--- src/rtl/alu_branch_unit_if.sv ---
// -----------------------------------------------------------------------------
// alu_branch_unit_if
// Operand/decode bus between the EX-stage controller and alu_branch_unit.
//
// Signals (controller -> unit):
//   en          capture enable; low holds all unit outputs
//   ALUOp[1:0]  00 load/store, 01 branch, 10 R-type, 11 I-type ALU
//   funct7      instruction bit 30
//   funct3[2:0] instruction bits 14:12
//   Branch      conditional-branch instruction in EX
//   A1[63:0]    operand 1 (rs1)
//   A2[63:0]    operand 2 (rs2 or immediate)
// Signals (unit -> controller, all registered):
//   ALU_control[3:0], Y[63:0], zero, s_less, u_less, Branch_jump
//
// Modports: master = controller side, slave = alu_branch_unit side.
// -----------------------------------------------------------------------------
interface alu_branch_unit_if;
   logic        en;
   logic [1:0]  ALUOp;
   logic        funct7;
   logic [2:0]  funct3;
   logic        Branch;
   logic [63:0] A1;
   logic [63:0] A2;
   logic [3:0]  ALU_control;
   logic [63:0] Y;
   logic        zero;
   logic        s_less;
   logic        u_less;
   logic        Branch_jump;

   modport master (
      output en, ALUOp, funct7, funct3, Branch, A1, A2,
      input  ALU_control, Y, zero, s_less, u_less, Branch_jump
   );

   modport slave (
      input  en, ALUOp, funct7, funct3, Branch, A1, A2,
      output ALU_control, Y, zero, s_less, u_less, Branch_jump
   );
endinterface

--- src/rtl/alu_branch_unit.sv ---
// -----------------------------------------------------------------------------
// alu_branch_unit
// Execute-stage compute block of the 64-bit RISC-V pipeline. Decodes
// ALUOp/funct7/funct3 into a 4-bit operation, evaluates it on A1/A2, derives
// zero / signed-less / unsigned-less flags and resolves the conditional
// branch. Every output is captured in a single register stage (latency 1,
// throughput 1 per cycle).
//
// Ports:
//   clk    in   rising-edge clock
//   PCrst  in   synchronous active-high reset; clears every output to 0 and
//               has priority over bus.en
//   bus    slave modport of alu_branch_unit_if (operands, decode fields,
//               enable, and the registered results)
//
// Build option:
//   ALU_SHIFT_EN  when defined, SLL/SRL/SRA are implemented. When undefined no
//                 shifter is built: codes 0100/0101/0111 are still decoded and
//                 reported on ALU_control, but produce Y = 0 (so zero = 1).
// -----------------------------------------------------------------------------
module alu_branch_unit (
   input  logic               clk,
   input  logic               PCrst,
   alu_branch_unit_if.slave   bus
);

   // Operation codes carried on ALU_control
   localparam logic [3:0] OP_AND  = 4'b0000;
   localparam logic [3:0] OP_OR   = 4'b0001;
   localparam logic [3:0] OP_ADD  = 4'b0010;
   localparam logic [3:0] OP_XOR  = 4'b0011;
   localparam logic [3:0] OP_SLL  = 4'b0100;
   localparam logic [3:0] OP_SRL  = 4'b0101;
   localparam logic [3:0] OP_SUB  = 4'b0110;
   localparam logic [3:0] OP_SRA  = 4'b0111;
   localparam logic [3:0] OP_SLT  = 4'b1000;
   localparam logic [3:0] OP_SLTU = 4'b1001;

   logic [3:0]  ctrl_s;
   logic [63:0] y_s;
   logic        zero_s;
   logic        s_less_s;
   logic        u_less_s;
   logic        cond_s;
   logic        jump_s;

   logic [3:0]  ctrl_r;
   logic [63:0] y_r;
   logic        zero_r;
   logic        s_less_r;
   logic        u_less_r;
   logic        jump_r;

   // Decode ALUOp/funct7/funct3 into the ALU operation code
   always_comb begin
      ctrl_s = OP_ADD;
      case (bus.ALUOp)
         2'b00: ctrl_s = OP_ADD;
         2'b01: ctrl_s = OP_SUB;
         default: begin
            case (bus.funct3)
               // funct7 selects SUB only for R-type; ADDI has no subtract form
               3'b000: begin
                  if ((bus.ALUOp == 2'b10) && bus.funct7) begin
                     ctrl_s = OP_SUB;
                  end else begin
                     ctrl_s = OP_ADD;
                  end
               end
               3'b001: ctrl_s = OP_SLL;
               3'b010: ctrl_s = OP_SLT;
               3'b011: ctrl_s = OP_SLTU;
               3'b100: ctrl_s = OP_XOR;
               3'b101: begin
                  if (bus.funct7) begin
                     ctrl_s = OP_SRA;
                  end else begin
                     ctrl_s = OP_SRL;
                  end
               end
               3'b110: ctrl_s = OP_OR;
               3'b111: ctrl_s = OP_AND;
               default: ctrl_s = OP_ADD;
            endcase
         end
      endcase
   end

   // Operand comparisons, independent of the selected operation
   always_comb begin
      s_less_s = ($signed(bus.A1) < $signed(bus.A2));
      u_less_s = (bus.A1 < bus.A2);
   end

   // ALU datapath; unused codes and (without the shifter) shift codes give 0
   always_comb begin
      y_s = 64'd0;
      case (ctrl_s)
         OP_AND:  y_s = bus.A1 & bus.A2;
         OP_OR:   y_s = bus.A1 | bus.A2;
         OP_ADD:  y_s = bus.A1 + bus.A2;
         OP_XOR:  y_s = bus.A1 ^ bus.A2;
         OP_SUB:  y_s = bus.A1 - bus.A2;
         OP_SLT:  y_s = {63'd0, s_less_s};
         OP_SLTU: y_s = {63'd0, u_less_s};
`ifdef ALU_SHIFT_EN
         OP_SLL:  y_s = bus.A1 << bus.A2[5:0];
         OP_SRL:  y_s = bus.A1 >> bus.A2[5:0];
         OP_SRA:  y_s = $unsigned($signed(bus.A1) >>> bus.A2[5:0]);
`endif
         default: y_s = 64'd0;
      endcase
      zero_s = (y_s == 64'd0);
   end

   // Branch judge: funct3 picks the condition, only honoured when Branch = 1
   always_comb begin
      cond_s = 1'b0;
      case (bus.funct3)
         3'b000:  cond_s = zero_s;
         3'b001:  cond_s = ~zero_s;
         3'b100:  cond_s = s_less_s;
         3'b101:  cond_s = ~s_less_s;
         3'b110:  cond_s = u_less_s;
         3'b111:  cond_s = ~u_less_s;
         default: cond_s = 1'b0;
      endcase
      jump_s = bus.Branch & cond_s;
   end

   // Output register stage: reset clears, enable captures, otherwise hold
   always_ff @(posedge clk) begin
      if (PCrst) begin
         ctrl_r   <= 4'd0;
         y_r      <= 64'd0;
         zero_r   <= 1'b0;
         s_less_r <= 1'b0;
         u_less_r <= 1'b0;
         jump_r   <= 1'b0;
      end else if (bus.en) begin
         ctrl_r   <= ctrl_s;
         y_r      <= y_s;
         zero_r   <= zero_s;
         s_less_r <= s_less_s;
         u_less_r <= u_less_s;
         jump_r   <= jump_s;
      end else begin
         ctrl_r   <= ctrl_r;
         y_r      <= y_r;
         zero_r   <= zero_r;
         s_less_r <= s_less_r;
         u_less_r <= u_less_r;
         jump_r   <= jump_r;
      end
   end

   assign bus.ALU_control = ctrl_r;
   assign bus.Y           = y_r;
   assign bus.zero        = zero_r;
   assign bus.s_less      = s_less_r;
   assign bus.u_less      = u_less_r;
   assign bus.Branch_jump = jump_r;

endmodule

--- src/flat_wrapper.sv ---
// flat-port wrapper written by rule: the top's interface ports become plain ports
module alu_branch_unit_flat 
  (clk, PCrst, bus_en, bus_ALUOp, bus_funct7, bus_funct3, bus_Branch, bus_A1, bus_A2, bus_ALU_control, bus_Y, bus_zero, bus_s_less, bus_u_less, bus_Branch_jump);
  alu_branch_unit_if bus_i ();
  input  logic clk;
  input  logic PCrst;
  input wire logic [$bits(bus_i.en)-1:0] bus_en;
  input wire logic [$bits(bus_i.ALUOp)-1:0] bus_ALUOp;
  input wire logic [$bits(bus_i.funct7)-1:0] bus_funct7;
  input wire logic [$bits(bus_i.funct3)-1:0] bus_funct3;
  input wire logic [$bits(bus_i.Branch)-1:0] bus_Branch;
  input wire logic [$bits(bus_i.A1)-1:0] bus_A1;
  input wire logic [$bits(bus_i.A2)-1:0] bus_A2;
  output wire logic [$bits(bus_i.ALU_control)-1:0] bus_ALU_control;
  output wire logic [$bits(bus_i.Y)-1:0] bus_Y;
  output wire logic [$bits(bus_i.zero)-1:0] bus_zero;
  output wire logic [$bits(bus_i.s_less)-1:0] bus_s_less;
  output wire logic [$bits(bus_i.u_less)-1:0] bus_u_less;
  output wire logic [$bits(bus_i.Branch_jump)-1:0] bus_Branch_jump;
  assign bus_i.en = bus_en;
  assign bus_i.ALUOp = bus_ALUOp;
  assign bus_i.funct7 = bus_funct7;
  assign bus_i.funct3 = bus_funct3;
  assign bus_i.Branch = bus_Branch;
  assign bus_i.A1 = bus_A1;
  assign bus_i.A2 = bus_A2;
  assign bus_ALU_control = bus_i.ALU_control;
  assign bus_Y = bus_i.Y;
  assign bus_zero = bus_i.zero;
  assign bus_s_less = bus_i.s_less;
  assign bus_u_less = bus_i.u_less;
  assign bus_Branch_jump = bus_i.Branch_jump;
  alu_branch_unit u_core (.clk(clk), .PCrst(PCrst), .bus(bus_i));
endmodule
--- config.mk ---
export PLATFORM = ihp-sg13g2
export DESIGN_NAME = alu_branch_unit_flat
export DESIGN_NICKNAME = d
export VERILOG_FILES = /design/src/rtl/alu_branch_unit_if.sv /design/src/rtl/alu_branch_unit.sv /design/src/flat_wrapper.sv
export SDC_FILE = /design/constraint.sdc
export NUM_CORES = 1
export LEC_CHECK = 0
export BUFFER_PORTS_ARGS = -buffer_cell sg13g2_buf_2
export CAP_MARGIN = 10
export CELL_PAD_IN_SITES_DETAIL_PLACEMENT = 1
export CELL_PAD_IN_SITES_GLOBAL_PLACEMENT = 1
export CORE_MARGIN = 22
export CORE_UTILIZATION = 45
export DETAILED_ROUTE_END_ITERATION = 7
export PLACE_DENSITY_LB_ADDON = 0.08
export SKIP_LAST_GASP = 1
export SYNTH_ARGS = -nofsm -noshare
export SYNTH_HDL_FRONTEND = slang
export SYNTH_SLANG_ARGS = --single-unit
export TNS_END_PERCENT = 100
--- constraint.sdc ---
create_clock -name clk -period 6.7 [get_ports clk]
set_input_delay 0 -clock clk [delete_from_list [all_inputs] [get_ports clk]]
set_output_delay 0 -clock clk [all_outputs]
set_load 0.01 [all_outputs]
==> results of run 1 <==
metrics by stage:
stage / util / cell area, sq um
2_1_floorplan: - / 29450
3_3_place_gp: 0.4615 / 29180
3_5_place_dp: 0.4615 / 29180
4_1_cts: 0.4746 / 30010
5_1_grt: 0.4746 / 30010
6_report: 0.4746 / 30010
sequential cells by signal (all words and copies together) (netlist names):
name                    count
u_core.bus.zero             1
u_core.bus.ALU_control      4
u_core.bus.s_less           1
u_core.bus.u_less           1
u_core.bus.Y               64
u_core.bus.Branch_jump      1
kinds of logic (layout without fill, tap and decap cells):
group,Yosys count,in the layout,share of synthesized area
flops,72,72,0.1219
compound gates,802,802,0.2847
other cells,1,72,0.0002508
mux,22,22,0.01398
buf+inv,466,550,0.1474
simple gates,1216,1216,0.3675
xor+xnor,128,128,0.06421
layer usage:
| metal | vias up | routed length [um] | global-route usage |
|---|---|---|---|
| Metal4 | 25 | 4042 | 0.003246 |
| Metal3 | 671 | 46430 | 0.2369 |
| Metal1 | 9616 | - | - |
| Metal2 | 9555 | 46450 | 0.3243 |
| Metal5 | - | 274 | 0.0003862 |
worst reg2reg max path, delay by kind of cell (launching register included):
kind               cells  stage delay, ns
DFF                    1            0.20
AOI/OAI and AO/OA      3            0.29
synth_stat cells (all sizes together):
master / n
or3: 15
a221oi: 103
buf: 364
nor4: 34
mux2: 22
and3: 30
nor2b: 78
o21ai: 294
or4: 17
tiehi: 1
inv: 102
nand4: 51
and2: 71
nand2b: 100
xor2: 49
nand2: 267
nor3: 111
a21o: 77
xnor2: 79
and4: 7
a22oi: 62
a21oi: 266
nor2: 275
or2: 42
nand3: 103
dfrbpq: 72
nand3b: 15
report_power, final:
part           switching, mW  internal, mW
registers             0.0161         0.626
logic                  0.544         0.290
clock network          0.163         0.361
total                  0.723          1.28
worst min path at each step:
stage,startpoint,to,slack [ns],depth (start not counted)
finish,bus_Branch,u_core.bus.Branch_jump,0.02,4
global route,bus_Branch,u_core.bus.Branch_jump,0.04,4
CTS,bus_Branch,u_core.bus.Branch_jump,0.01,4
detailed placement,PCrst,u_core.bus.Y[46],0.20,2
global placement,PCrst,u_core.bus.Y[43],0.19,2
floorplan,u_core.bus.Y[0],bus_Y[0],0.17,0
cell type report:
| class | count | area (sq um) |
|---|---|---|
| Fill cell | 5177 | 33220 |
| Multi-Input combinational cell | 2168 | 21140 |
| Sequential cell | 72 | 3527 |
| Timing Repair Buffer | 423 | 3467 |
| Clock buffer | 17 | 749.3 |
| Inverter | 102 | 560.7 |
| Tie cell | 72 | 522.5 |
| Clock inverter | 8 | 43.55 |
cells in the final DEF (no fill, tap or decap), types with 30 or more instances in the layout:
cell type,instances
nand2b_1,100
a21oi_1,264
nand4_1,51
and3_1,30
dfrbpq_1,72
a221oi_1,103
nand2_1,264
a21o_1,77
or2_1,40
buf_2,209
nor2_1,272
o21ai_1,294
xnor2_1,79
nor3_1,109
tiehi,72
inv_1,107
buf_1,212
and2_1,71
nand3_1,103
nor2b_1,77
nor4_1,31
xor2_1,49
a22oi_1,62
==> run summary, run 1 <==
final worst slack = 2.557 ns
GRT Overall Usage = 0.1391
DIE AREA = 88550 sq um
first-pass GRT wire length = 144.1 mm
hold_buf cts = 2
Initial Util = 0.4576
synthesized flop and latch total = 72
ANT cells = 0
largest net degree at the start of global routing = 17
CTS tree = built
Slew @ Worst Pin = 0.7108 ns
routed via count = 19870
Final Slew Violations = 0
synth top area cells = dfrbpq_1 12%, o21ai_1 9.2%, a21oi_1 8.3%
sequential share of the synthesized area = 0.1219
worst r2r src = u_core.bus.Branch_jump
clock-pin slew on the worst setup and hold paths = 0.03 ns
WP data required = 6.87 ns
Crit-path slowest cell = nor4_1
Crit. End Element = flip-flop
Pre-antenna DRT Iters = 6
gp weighted congestion = 0.5651
drt drc = 0
max cap viols = 0
Reg2Reg Setup Slack = 6.10 ns
minimum clock period = 4.143 ns
Clock Skews = 0 ns
Worst Path Max Fanout = 8
Die Y = 297.6 um
die width = 297.6 um
Root Driver = buf_8
failing checks = max-fanout violations
power density cells = 66.74 nW/um^2
final WL = 97.20 mm
placed cell count = 2835
post_cts resized = 0
Inserted Clock Buffers = 17
Startpoint Class = input port
# clock sinks = 72
crit path capture = u_core.bus.Branch_jump
Final nets = 2994
Fin. Hold Viols = 0
f_max = 241.3 MHz
Yosys cell types = 43
post-synthesis cell area = 28940 sq um
top cell type's share of synthesized area = 0.1219
htree depth = 4
WP buf/inv = 2
Worst path max stage delay = 0.57 ns
row count = 66
crit path cell chain = buf_2, buf_1, a21o_1, a221oi_1, nor2b_2, a221oi_1, or4_1, a21o_1, a21oi_1, and4_1, nor4_1, nand2_1, nor4_1, nand4_1, or4_1, or4_1, nor4_2, nand4_1, xnor2_1, a21o_1
Tot Pwr = 2.003 mW
status = complete, but fails checks
non-filler cells, final = 2862
P_leak = 1867 nW
Critical Path Source = bus_A1[0]
YS warnings = 1
initial antenna violation count = 0
CORE AREA = 63230 sq um
final setup fails = 0
dpl ws = 2.433 ns
antenna-violating nets left = 0
share of the clock period used by the worst path = 0.6184
Final HPWL DP = 82.18 mm
RSZ-0062 raised after global routing = no
CTS Buffer Depth = 2
worst hold slack = 0.01877 ns
tap cells = 0
vias per cell = 6.942
Syn-to-layout area delta = 3.699%
Worst Path Arrival = 4.32 ns
worst r2r dst = u_core.bus.Branch_jump
PortBufs = 209
slew margin rel. = 0.7165
critical path type = input port to flip-flop
max-fanout violation count = 1
ratio of cells with drive above 1 in the final layout = 0.08805
Cells after Synth = 2707
CP delay by family, top = simple AND/OR/NAND/NOR gates
reg2reg path depth = 3
total global routing overflow = 0
VDD IR max = 2.740 mV
Crit path depth = 20
average size of a mapped cell = 10.69 sq um
vias in the first global route = 19620
setup_tns = 0 ns
drt wl/cell = 33.96 um
Min-Delay Path Class = input port to flip-flop
setup bufs post-CTS = 0
IO Count = 210
Iteration-0 DRC Markers = 1403
cell taking the most area after synthesis = dfrbpq_1
Worst-Skew Late Latency = 0.29 ns
Note: power is estimated with default switching activity, not from simulation.
==> run 2: changes to the inputs <==
--- a/config.mk
+++ b/config.mk
@@ -10,7 +10,7 @@
 export CELL_PAD_IN_SITES_DETAIL_PLACEMENT = 1
 export CELL_PAD_IN_SITES_GLOBAL_PLACEMENT = 1
 export CORE_MARGIN = 22
-export CORE_UTILIZATION = 45
+export CORE_UTILIZATION = 42
 export DETAILED_ROUTE_END_ITERATION = 7
 export PLACE_DENSITY_LB_ADDON = 0.08
 export SKIP_LAST_GASP = 1
==> constraint.sdc (replaced) <==
create_clock -name clk -period 3.5 [get_ports clk]
set_input_delay 0 -clock clk [delete_from_list [all_inputs] [get_ports clk]]
set_output_delay 0 -clock clk [all_outputs]
set_load 0.01 [all_outputs]
==> run 2 against run 1 <==
Against the previous run: the run still ends with max-fanout violations unresolved; critical endpoint unchanged; design area increased by 6.1%; critical path depth up 2; setup slack got worse by 2.4 ns; cell count up 7.8%; sequential cell count unchanged; largest cell class unchanged; worst hold slack worse by 0.012 ns; non-clock buffer count increased by 222; routed wire length grew 4.7%; combinational power increased by 110%; register-to-register slack got worse by 3.2 ns.
==> run summary, run 2 (same netlist as run 1, synthesis figures left out) <==
Initial Util = 0.4233 (-0.03433)
Worst Path Max Fanout = 7 (-1)
Slew @ Worst Pin = 0.5038 ns (-0.2070 ns)
power density cells = 124.7 nW/um^2 (+87%)
largest net degree at the start of global routing = 17 (unchanged)
GRT Overall Usage = 0.1372 (-0.001871)
max reg flops = 64 (unchanged)
DIE AREA = 93930 sq um (+6.1%)
most frequent cells in the layout = 380 x buf_1, 294 x o21ai_1, 272 x nor2_1
Worst Path Arrival = 3.52 ns (-0.80 ns)
Fin. Hold Viols = 0 (unchanged)
CTS Buffer Depth = 2 (unchanged)
# clock sinks = 72 (unchanged)
total global routing overflow = 0 (unchanged)
Final Slew Violations = 0 (unchanged)
clock-pin slew on the worst setup and hold paths = 0.03 ns (about the same)
routed via count = 20670 (+4.0%)
CORE AREA = 68360 sq um (+8.1%)
failing checks = max-fanout violations
Placed Area = 30770 sq um (+5.4%)
PortBufs = 209 (unchanged)
final WL = 101.8 mm (+4.7%)
ANT cells = 0 (unchanged)
max-fanout violation count = 1 (unchanged)
slew margin rel. = 0.7991 (+0.08256)
area of the multi-input gates = 21190 sq um (+0.25%)
gp weighted congestion = 0.5416 (-4.2%)
Reg2Reg Setup Slack = 2.91 ns (-3.19 ns)
die width = 306.5 um (+3.0%)
Min-Delay Path Class = input port to flip-flop
Clock Skews = 0 ns (unchanged)
Inserted Clock Buffers = 17 (unchanged)
Pre-antenna DRT Iters = 5 (-1)
share of the clock period used by the worst path = 0.9546
Crit. End Element = flip-flop
IO Count = 210 (unchanged)
initial antenna violation count = 0 (unchanged)
WP data required = 3.68 ns (-3.19 ns)
row count = 69 (+4.5%)
Final nets = 3216 (+7.4%)
Final HPWL DP = 86.78 mm (+5.6%)
status = complete, but fails checks
critical path type = input port to flip-flop
commonest non-fill, non-tap cell in the layout = buf_1
f_max = 299.3 MHz
minimum clock period = 3.341 ns
vias in the first global route = 20610 (+5.1%)
first-pass GRT wire length = 150.9 mm (+4.7%)
fin area = 31830 sq um (+6.1%)
vias per cell = 6.702 (-3.5%)
antenna-violating nets left = 0 (unchanged)
htree depth = 4 (unchanged)
dpl ws = -0.3294 ns (-2.762 ns)
Startpoint Class = input port
drt drc = 0 (unchanged)
P_leak = 2067 nW (+11%)
final setup fails = 0 (unchanged)
VDD IR max = 3.318 mV (+21%)
drt wl/cell = 33.00 um (-2.8%)
CTS tree = built
final worst slack = 0.1589 ns (-2.398 ns)
ratio of cells with drive above 1 in the final layout = 0.1008 (+0.01279)
Register Area = 3527 sq um (unchanged)
Syn-to-layout area delta = 9.995%
tap cells = 0 (unchanged)
Worst-Skew Late Latency = 0.29 ns (about the same)
Die Y = 306.5 um (+3.0%)
Iteration-0 DRC Markers = 1400 (-0.21%)
Root Driver = buf_8
Filler cells = 5606 (+8.3%)
max cap viols = 0 (unchanged)
==> run 2: cell types whose count changed in the layout (fill, tap and decap cells not counted), sizes merged <==
cell         delta
buf           +221
dlygate4sd3     +1
==> run 2: path summary, 6_finish.rpt <==
kind                          startpoint                      to  cells after the start
hold / removal             bus_funct3[2]  u_core.bus.Branch_jump                      3
setup / recovery               bus_A1[7]  u_core.bus.Branch_jump                     22
hold reg to reg          u_core.bus.Y[4]         u_core.bus.Y[4]                      2
setup reg to reg  u_core.bus.Branch_jump  u_core.bus.Branch_jump                      3
==> run 2: metal layers <==
metal	GRT usage	wire length [um]
Metal5	0.001131	304
Metal4	0.005066	5178
Metal3	0.2274	47190
Metal2	0.3251	49120
==> run 2: area by class of cell <==
class | count | share of cell area
Clock buffer | 17 | 0.02354
Clock inverter | 8 | 0.001368
Inverter | 102 | 0.01761
Multi-Input combinational cell | 2168 | 0.6657
Sequential cell | 72 | 0.1108
Tie cell | 72 | 0.01642
Timing Repair Buffer | 645 | 0.1645
==> run 2: critical path: stages <==
cell	delay (ns)
buf_2	0.09
buf_2	0.13
nor2b_1	0.15
a21oi_1	0.09
o21ai_1	0.22
nor2_2	0.14
a221oi_1	0.28
or4_1	0.21
buf_1	0.16
a21oi_1	0.09
nand3b_1	0.12
a21oi_1	0.20
nand2_1	0.11
nor4_2	0.15
nand4_1	0.26
buf_2	0.14
or4_1	0.21
or4_1	0.22
nor4_2	0.14
nand4_1	0.17
xnor2_1	0.13
a21o_1	0.11
==> run 2: where the power goes <==
| part | switching (mW) | internal [mW] |
|---|---|---|
| clock network | 0.314 | 0.690 |
| registers | 0.0307 | 1.20 |
| logic | 1.09 | 0.644 |
==> run 2: metrics by stage <==
stage / TNS (ns) / util / hold slack (ns) / total power, mW / std cells
floorplan: 0 / - / 0.1728 / 2.375 / 2778
global placement: -0.4800 / 0.4501 / 0.1839 / 2.876 / 3037
detailed placement: -0.6371 / 0.4501 / 0.1882 / 2.917 / 3037
CTS: 0 / 0.4627 / 0.002523 / 3.936 / 3067
global route: -0.04958 / 0.4656 / 0.02481 / 4.177 / 3084
finish: 0 / 0.4656 / 0.006713 / 3.968 / 3084
==> run 2: timing repair <==
action / CTS / global route
pin swaps: 1 / 15
resized for setup: 0 / 8
endpoints found under the setup margin: 2 / 2
hold buffers: 3 / 0
endpoints found under the hold margin: 9 / 0
setup buffers: 2 / 17
==> run 3: changes to the inputs <==
--- a/config.mk
+++ b/config.mk
@@ -10,7 +10,7 @@
 export CELL_PAD_IN_SITES_DETAIL_PLACEMENT = 1
 export CELL_PAD_IN_SITES_GLOBAL_PLACEMENT = 1
 export CORE_MARGIN = 22
-export CORE_UTILIZATION = 42
+export CORE_UTILIZATION = 45
 export DETAILED_ROUTE_END_ITERATION = 7
 export PLACE_DENSITY_LB_ADDON = 0.08
 export SKIP_LAST_GASP = 1
==> constraint.sdc (replaced) <==
create_clock -name clk -period 3.35 [get_ports clk]
set_input_delay 0.335 -clock clk [delete_from_list [all_inputs] [get_ports clk]]
set_output_delay 0.335 -clock clk [all_outputs]
set_load 0.01 [all_outputs]
==> run 3 against run 2 <==
Against the previous run: the run ends with max-fanout violations, negative setup slack unresolved; global-route usage up 2.0 points; routed wire length up 8.1%; clock skew unchanged; via count up 13%; register-to-register slack worse by 0.17 ns; cell count up 17%.
==> run summary, run 3 (same netlist as run 1, synthesis figures left out) <==
most frequent cells in the layout = 816 x buf_1, 320 x buf_2, 294 x o21ai_1
worst r2r src = u_core.bus.Branch_jump
status = complete, but fails checks
f_max = 278.5 MHz
initial antenna violation count = 0 (unchanged)
CORE AREA = 63230 sq um (-7.5%)
gp weighted congestion = 0.5700 (+5.2%)
Endpoint, Worst Hold = u_core.bus.Y[59]
CTS Buffer Depth = 2 (unchanged)
worst hold slack = 0.2374 ns (+0.2307 ns)
share of the clock period used by the worst path = 1.072
vias per cell = 6.453 (-3.7%)
Root Driver = buf_8
dpl ws = -0.5988 ns (-0.2695 ns)
Pre-antenna DRT Iters = 5 (unchanged)
WHS Path Cells = 2 (-1)
final worst slack = -0.2409 ns (-0.3998 ns)
first-pass GRT wire length = 164.8 mm (+9.2%)
Reg2Reg Setup Slack = 2.74 ns (-0.17 ns)
Critical Path Source = bus_A1[0]
final WL = 110.0 mm (+8.1%)
tap cells = 0 (unchanged)
total global routing overflow = 0 (unchanged)
Clock Skews = 0 ns (unchanged)
ratio of cells with drive above 1 in the final layout = 0.1140 (+0.01320)
ANT cells = 0 (unchanged)
commonest non-fill, non-tap cell in the layout = buf_1
Iteration-0 DRC Markers = 1660 (+19%)
GRT Overall Usage = 0.1577 (+0.02049)
failing checks = max-fanout violations, negative setup slack
DIE AREA = 88550 sq um (-5.7%)
routed via count = 23260 (+13%)
drt drc = 0 (unchanged)
Min-Delay Path Class = input port to flip-flop
critical path type = input port to flip-flop
area of the multi-input gates = 21270 sq um (+0.39%)
Crit. End Element = flip-flop
largest net degree at the start of global routing = 17 (unchanged)
Hold Crit Start = PCrst
Tot Pwr = 4.429 mW (+12%)
Slew @ Worst Pin = 0.3834 ns (-0.1204 ns)
Filler cells = 5372 (-4.2%)
Inserted Clock Buffers = 17 (unchanged)
max cap viols = 0 (unchanged)
CTS tree = built
Final HPWL DP = 92.95 mm (+7.1%)
Startpoint Class = input port
drt wl/cell = 30.53 um (-7.5%)
Fin. Hold Viols = 0 (unchanged)
# clock sinks = 72 (unchanged)
max reg flops = 64 (unchanged)
Core Util, Final = 0.5700 (+0.1044)
Final Slew Violations = 0 (unchanged)
power density cells = 122.9 nW/um^2 (-1.4%)
slew margin rel. = 0.8471 (+0.04804)
Worst Path Max Fanout = 5 (-2)
max-fanout violation count = 1 (unchanged)
Initial Util = 0.4576 (+0.03433)
Die Y = 297.6 um (-2.9%)
P_leak = 1411 nW (-32%)
PortBufs = 209 (unchanged)
Syn-to-layout area delta = 24.55%
Worst Path Arrival = 3.76 ns (+0.24 ns)
Register Area = 3527 sq um (unchanged)
VDD IR max = 6.805 mV (+110%)
RSZ-0062 raised after global routing = yes
minimum clock period = 3.591 ns
WP data required = 3.51 ns (-0.17 ns)
IO Count = 210 (unchanged)
antenna-violating nets left = 0 (unchanged)
worst r2r dst = u_core.bus.Branch_jump
final setup fails = 3 (+3)
Final nets = 3736 (+16%)
reg2reg path depth = 3 (unchanged)
htree depth = 4 (unchanged)
row count = 66 (-4.3%)
clock-pin slew on the worst setup and hold paths = 0.03 ns (about the same)
Worst-Skew Late Latency = 0.30 ns (about the same)
die width = 297.6 um (-2.9%)
vias in the first global route = 22800 (+11%)
hold_buf cts = 0 (-3)
==> run 3: worst max path at each step <==
| stage | end | slack [ns] | depth (start not counted) |
|---|---|---|---|
| global placement | u_core.bus.Branch_jump | -0.53 | 21 |
| detailed placement | u_core.bus.Branch_jump | -0.60 | 23 |
| finish | u_core.bus.Branch_jump | -0.24 | 25 |
| floorplan | u_core.bus.Branch_jump | 0.12 | 24 |
| CTS | u_core.bus.Branch_jump | -0.07 | 24 |
| global route | u_core.bus.Branch_jump | -0.45 | 22 |
==> run 3: power breakdown <==
group | internal [mW] | switching (mW)
registers | 1.25 | 0.0327
logic | 0.842 | 1.25
clock network | 0.722 | 0.324
==> run 3: worst max-delay path: stages <==
cell and delay (ns):
buf_2 0.09, a21o_1 0.13, a221oi_1 0.14, buf_2 0.13, buf_1 0.10, nor2b_2 0.06
a221oi_1 0.14, buf_2 0.13, buf_2 0.10, o21ai_1 0.09, xnor2_1 0.11, a221oi_1 0.14
nand3b_1 0.20, buf_1 0.12, nor3_2 0.08, nand3_1 0.15, nor4_2 0.15, nand4_1 0.22
buf_2 0.13, or4_1 0.20, or4_1 0.20, nor4_2 0.16, nand4_1 0.20, xnor2_1 0.14
a21o_1 0.12
==> run 3: what timing repair did <==
action / in CTS / in global routing
pin swaps: 33 / 25
setup buffers: 48 / 14
endpoints found under the hold margin: 0 / 0
endpoints found under the setup margin: 2 / 3
gates resized for setup: 17 / 9
==> run 3: routing by layer <==
layer | track usage | wire length (um)
Metal4 | 0.01245 | 8360
Metal5 | 0 | 223
Metal2 | 0.3842 | 52550
Metal3 | 0.2492 | 48880
==> run 3: per-stage QoR <==
step | std cells | cell area [sq um] | TNS (ns)
5_1_grt | 3604 | 36040 | -1.246
2_1_floorplan | 2778 | 29450 | 0
3_3_place_gp | 3523 | 34670 | -1.091
3_5_place_dp | 3523 | 34670 | -1.271
6_report | 3604 | 36040 | -0.6324
4_1_cts | 3595 | 35930 | -0.1805
==> run 3: final cells by class <==
| cell class | count | share of cell area |
|---|---|---|
| Clock buffer | 17 | 0.02079 |
| Clock inverter | 8 | 0.001208 |
| Inverter | 102 | 0.01556 |
| Multi-Input combinational cell | 2168 | 0.5902 |
| Sequential cell | 72 | 0.09787 |
| Tie cell | 72 | 0.01450 |
| Timing Repair Buffer | 1165 | 0.2598 |
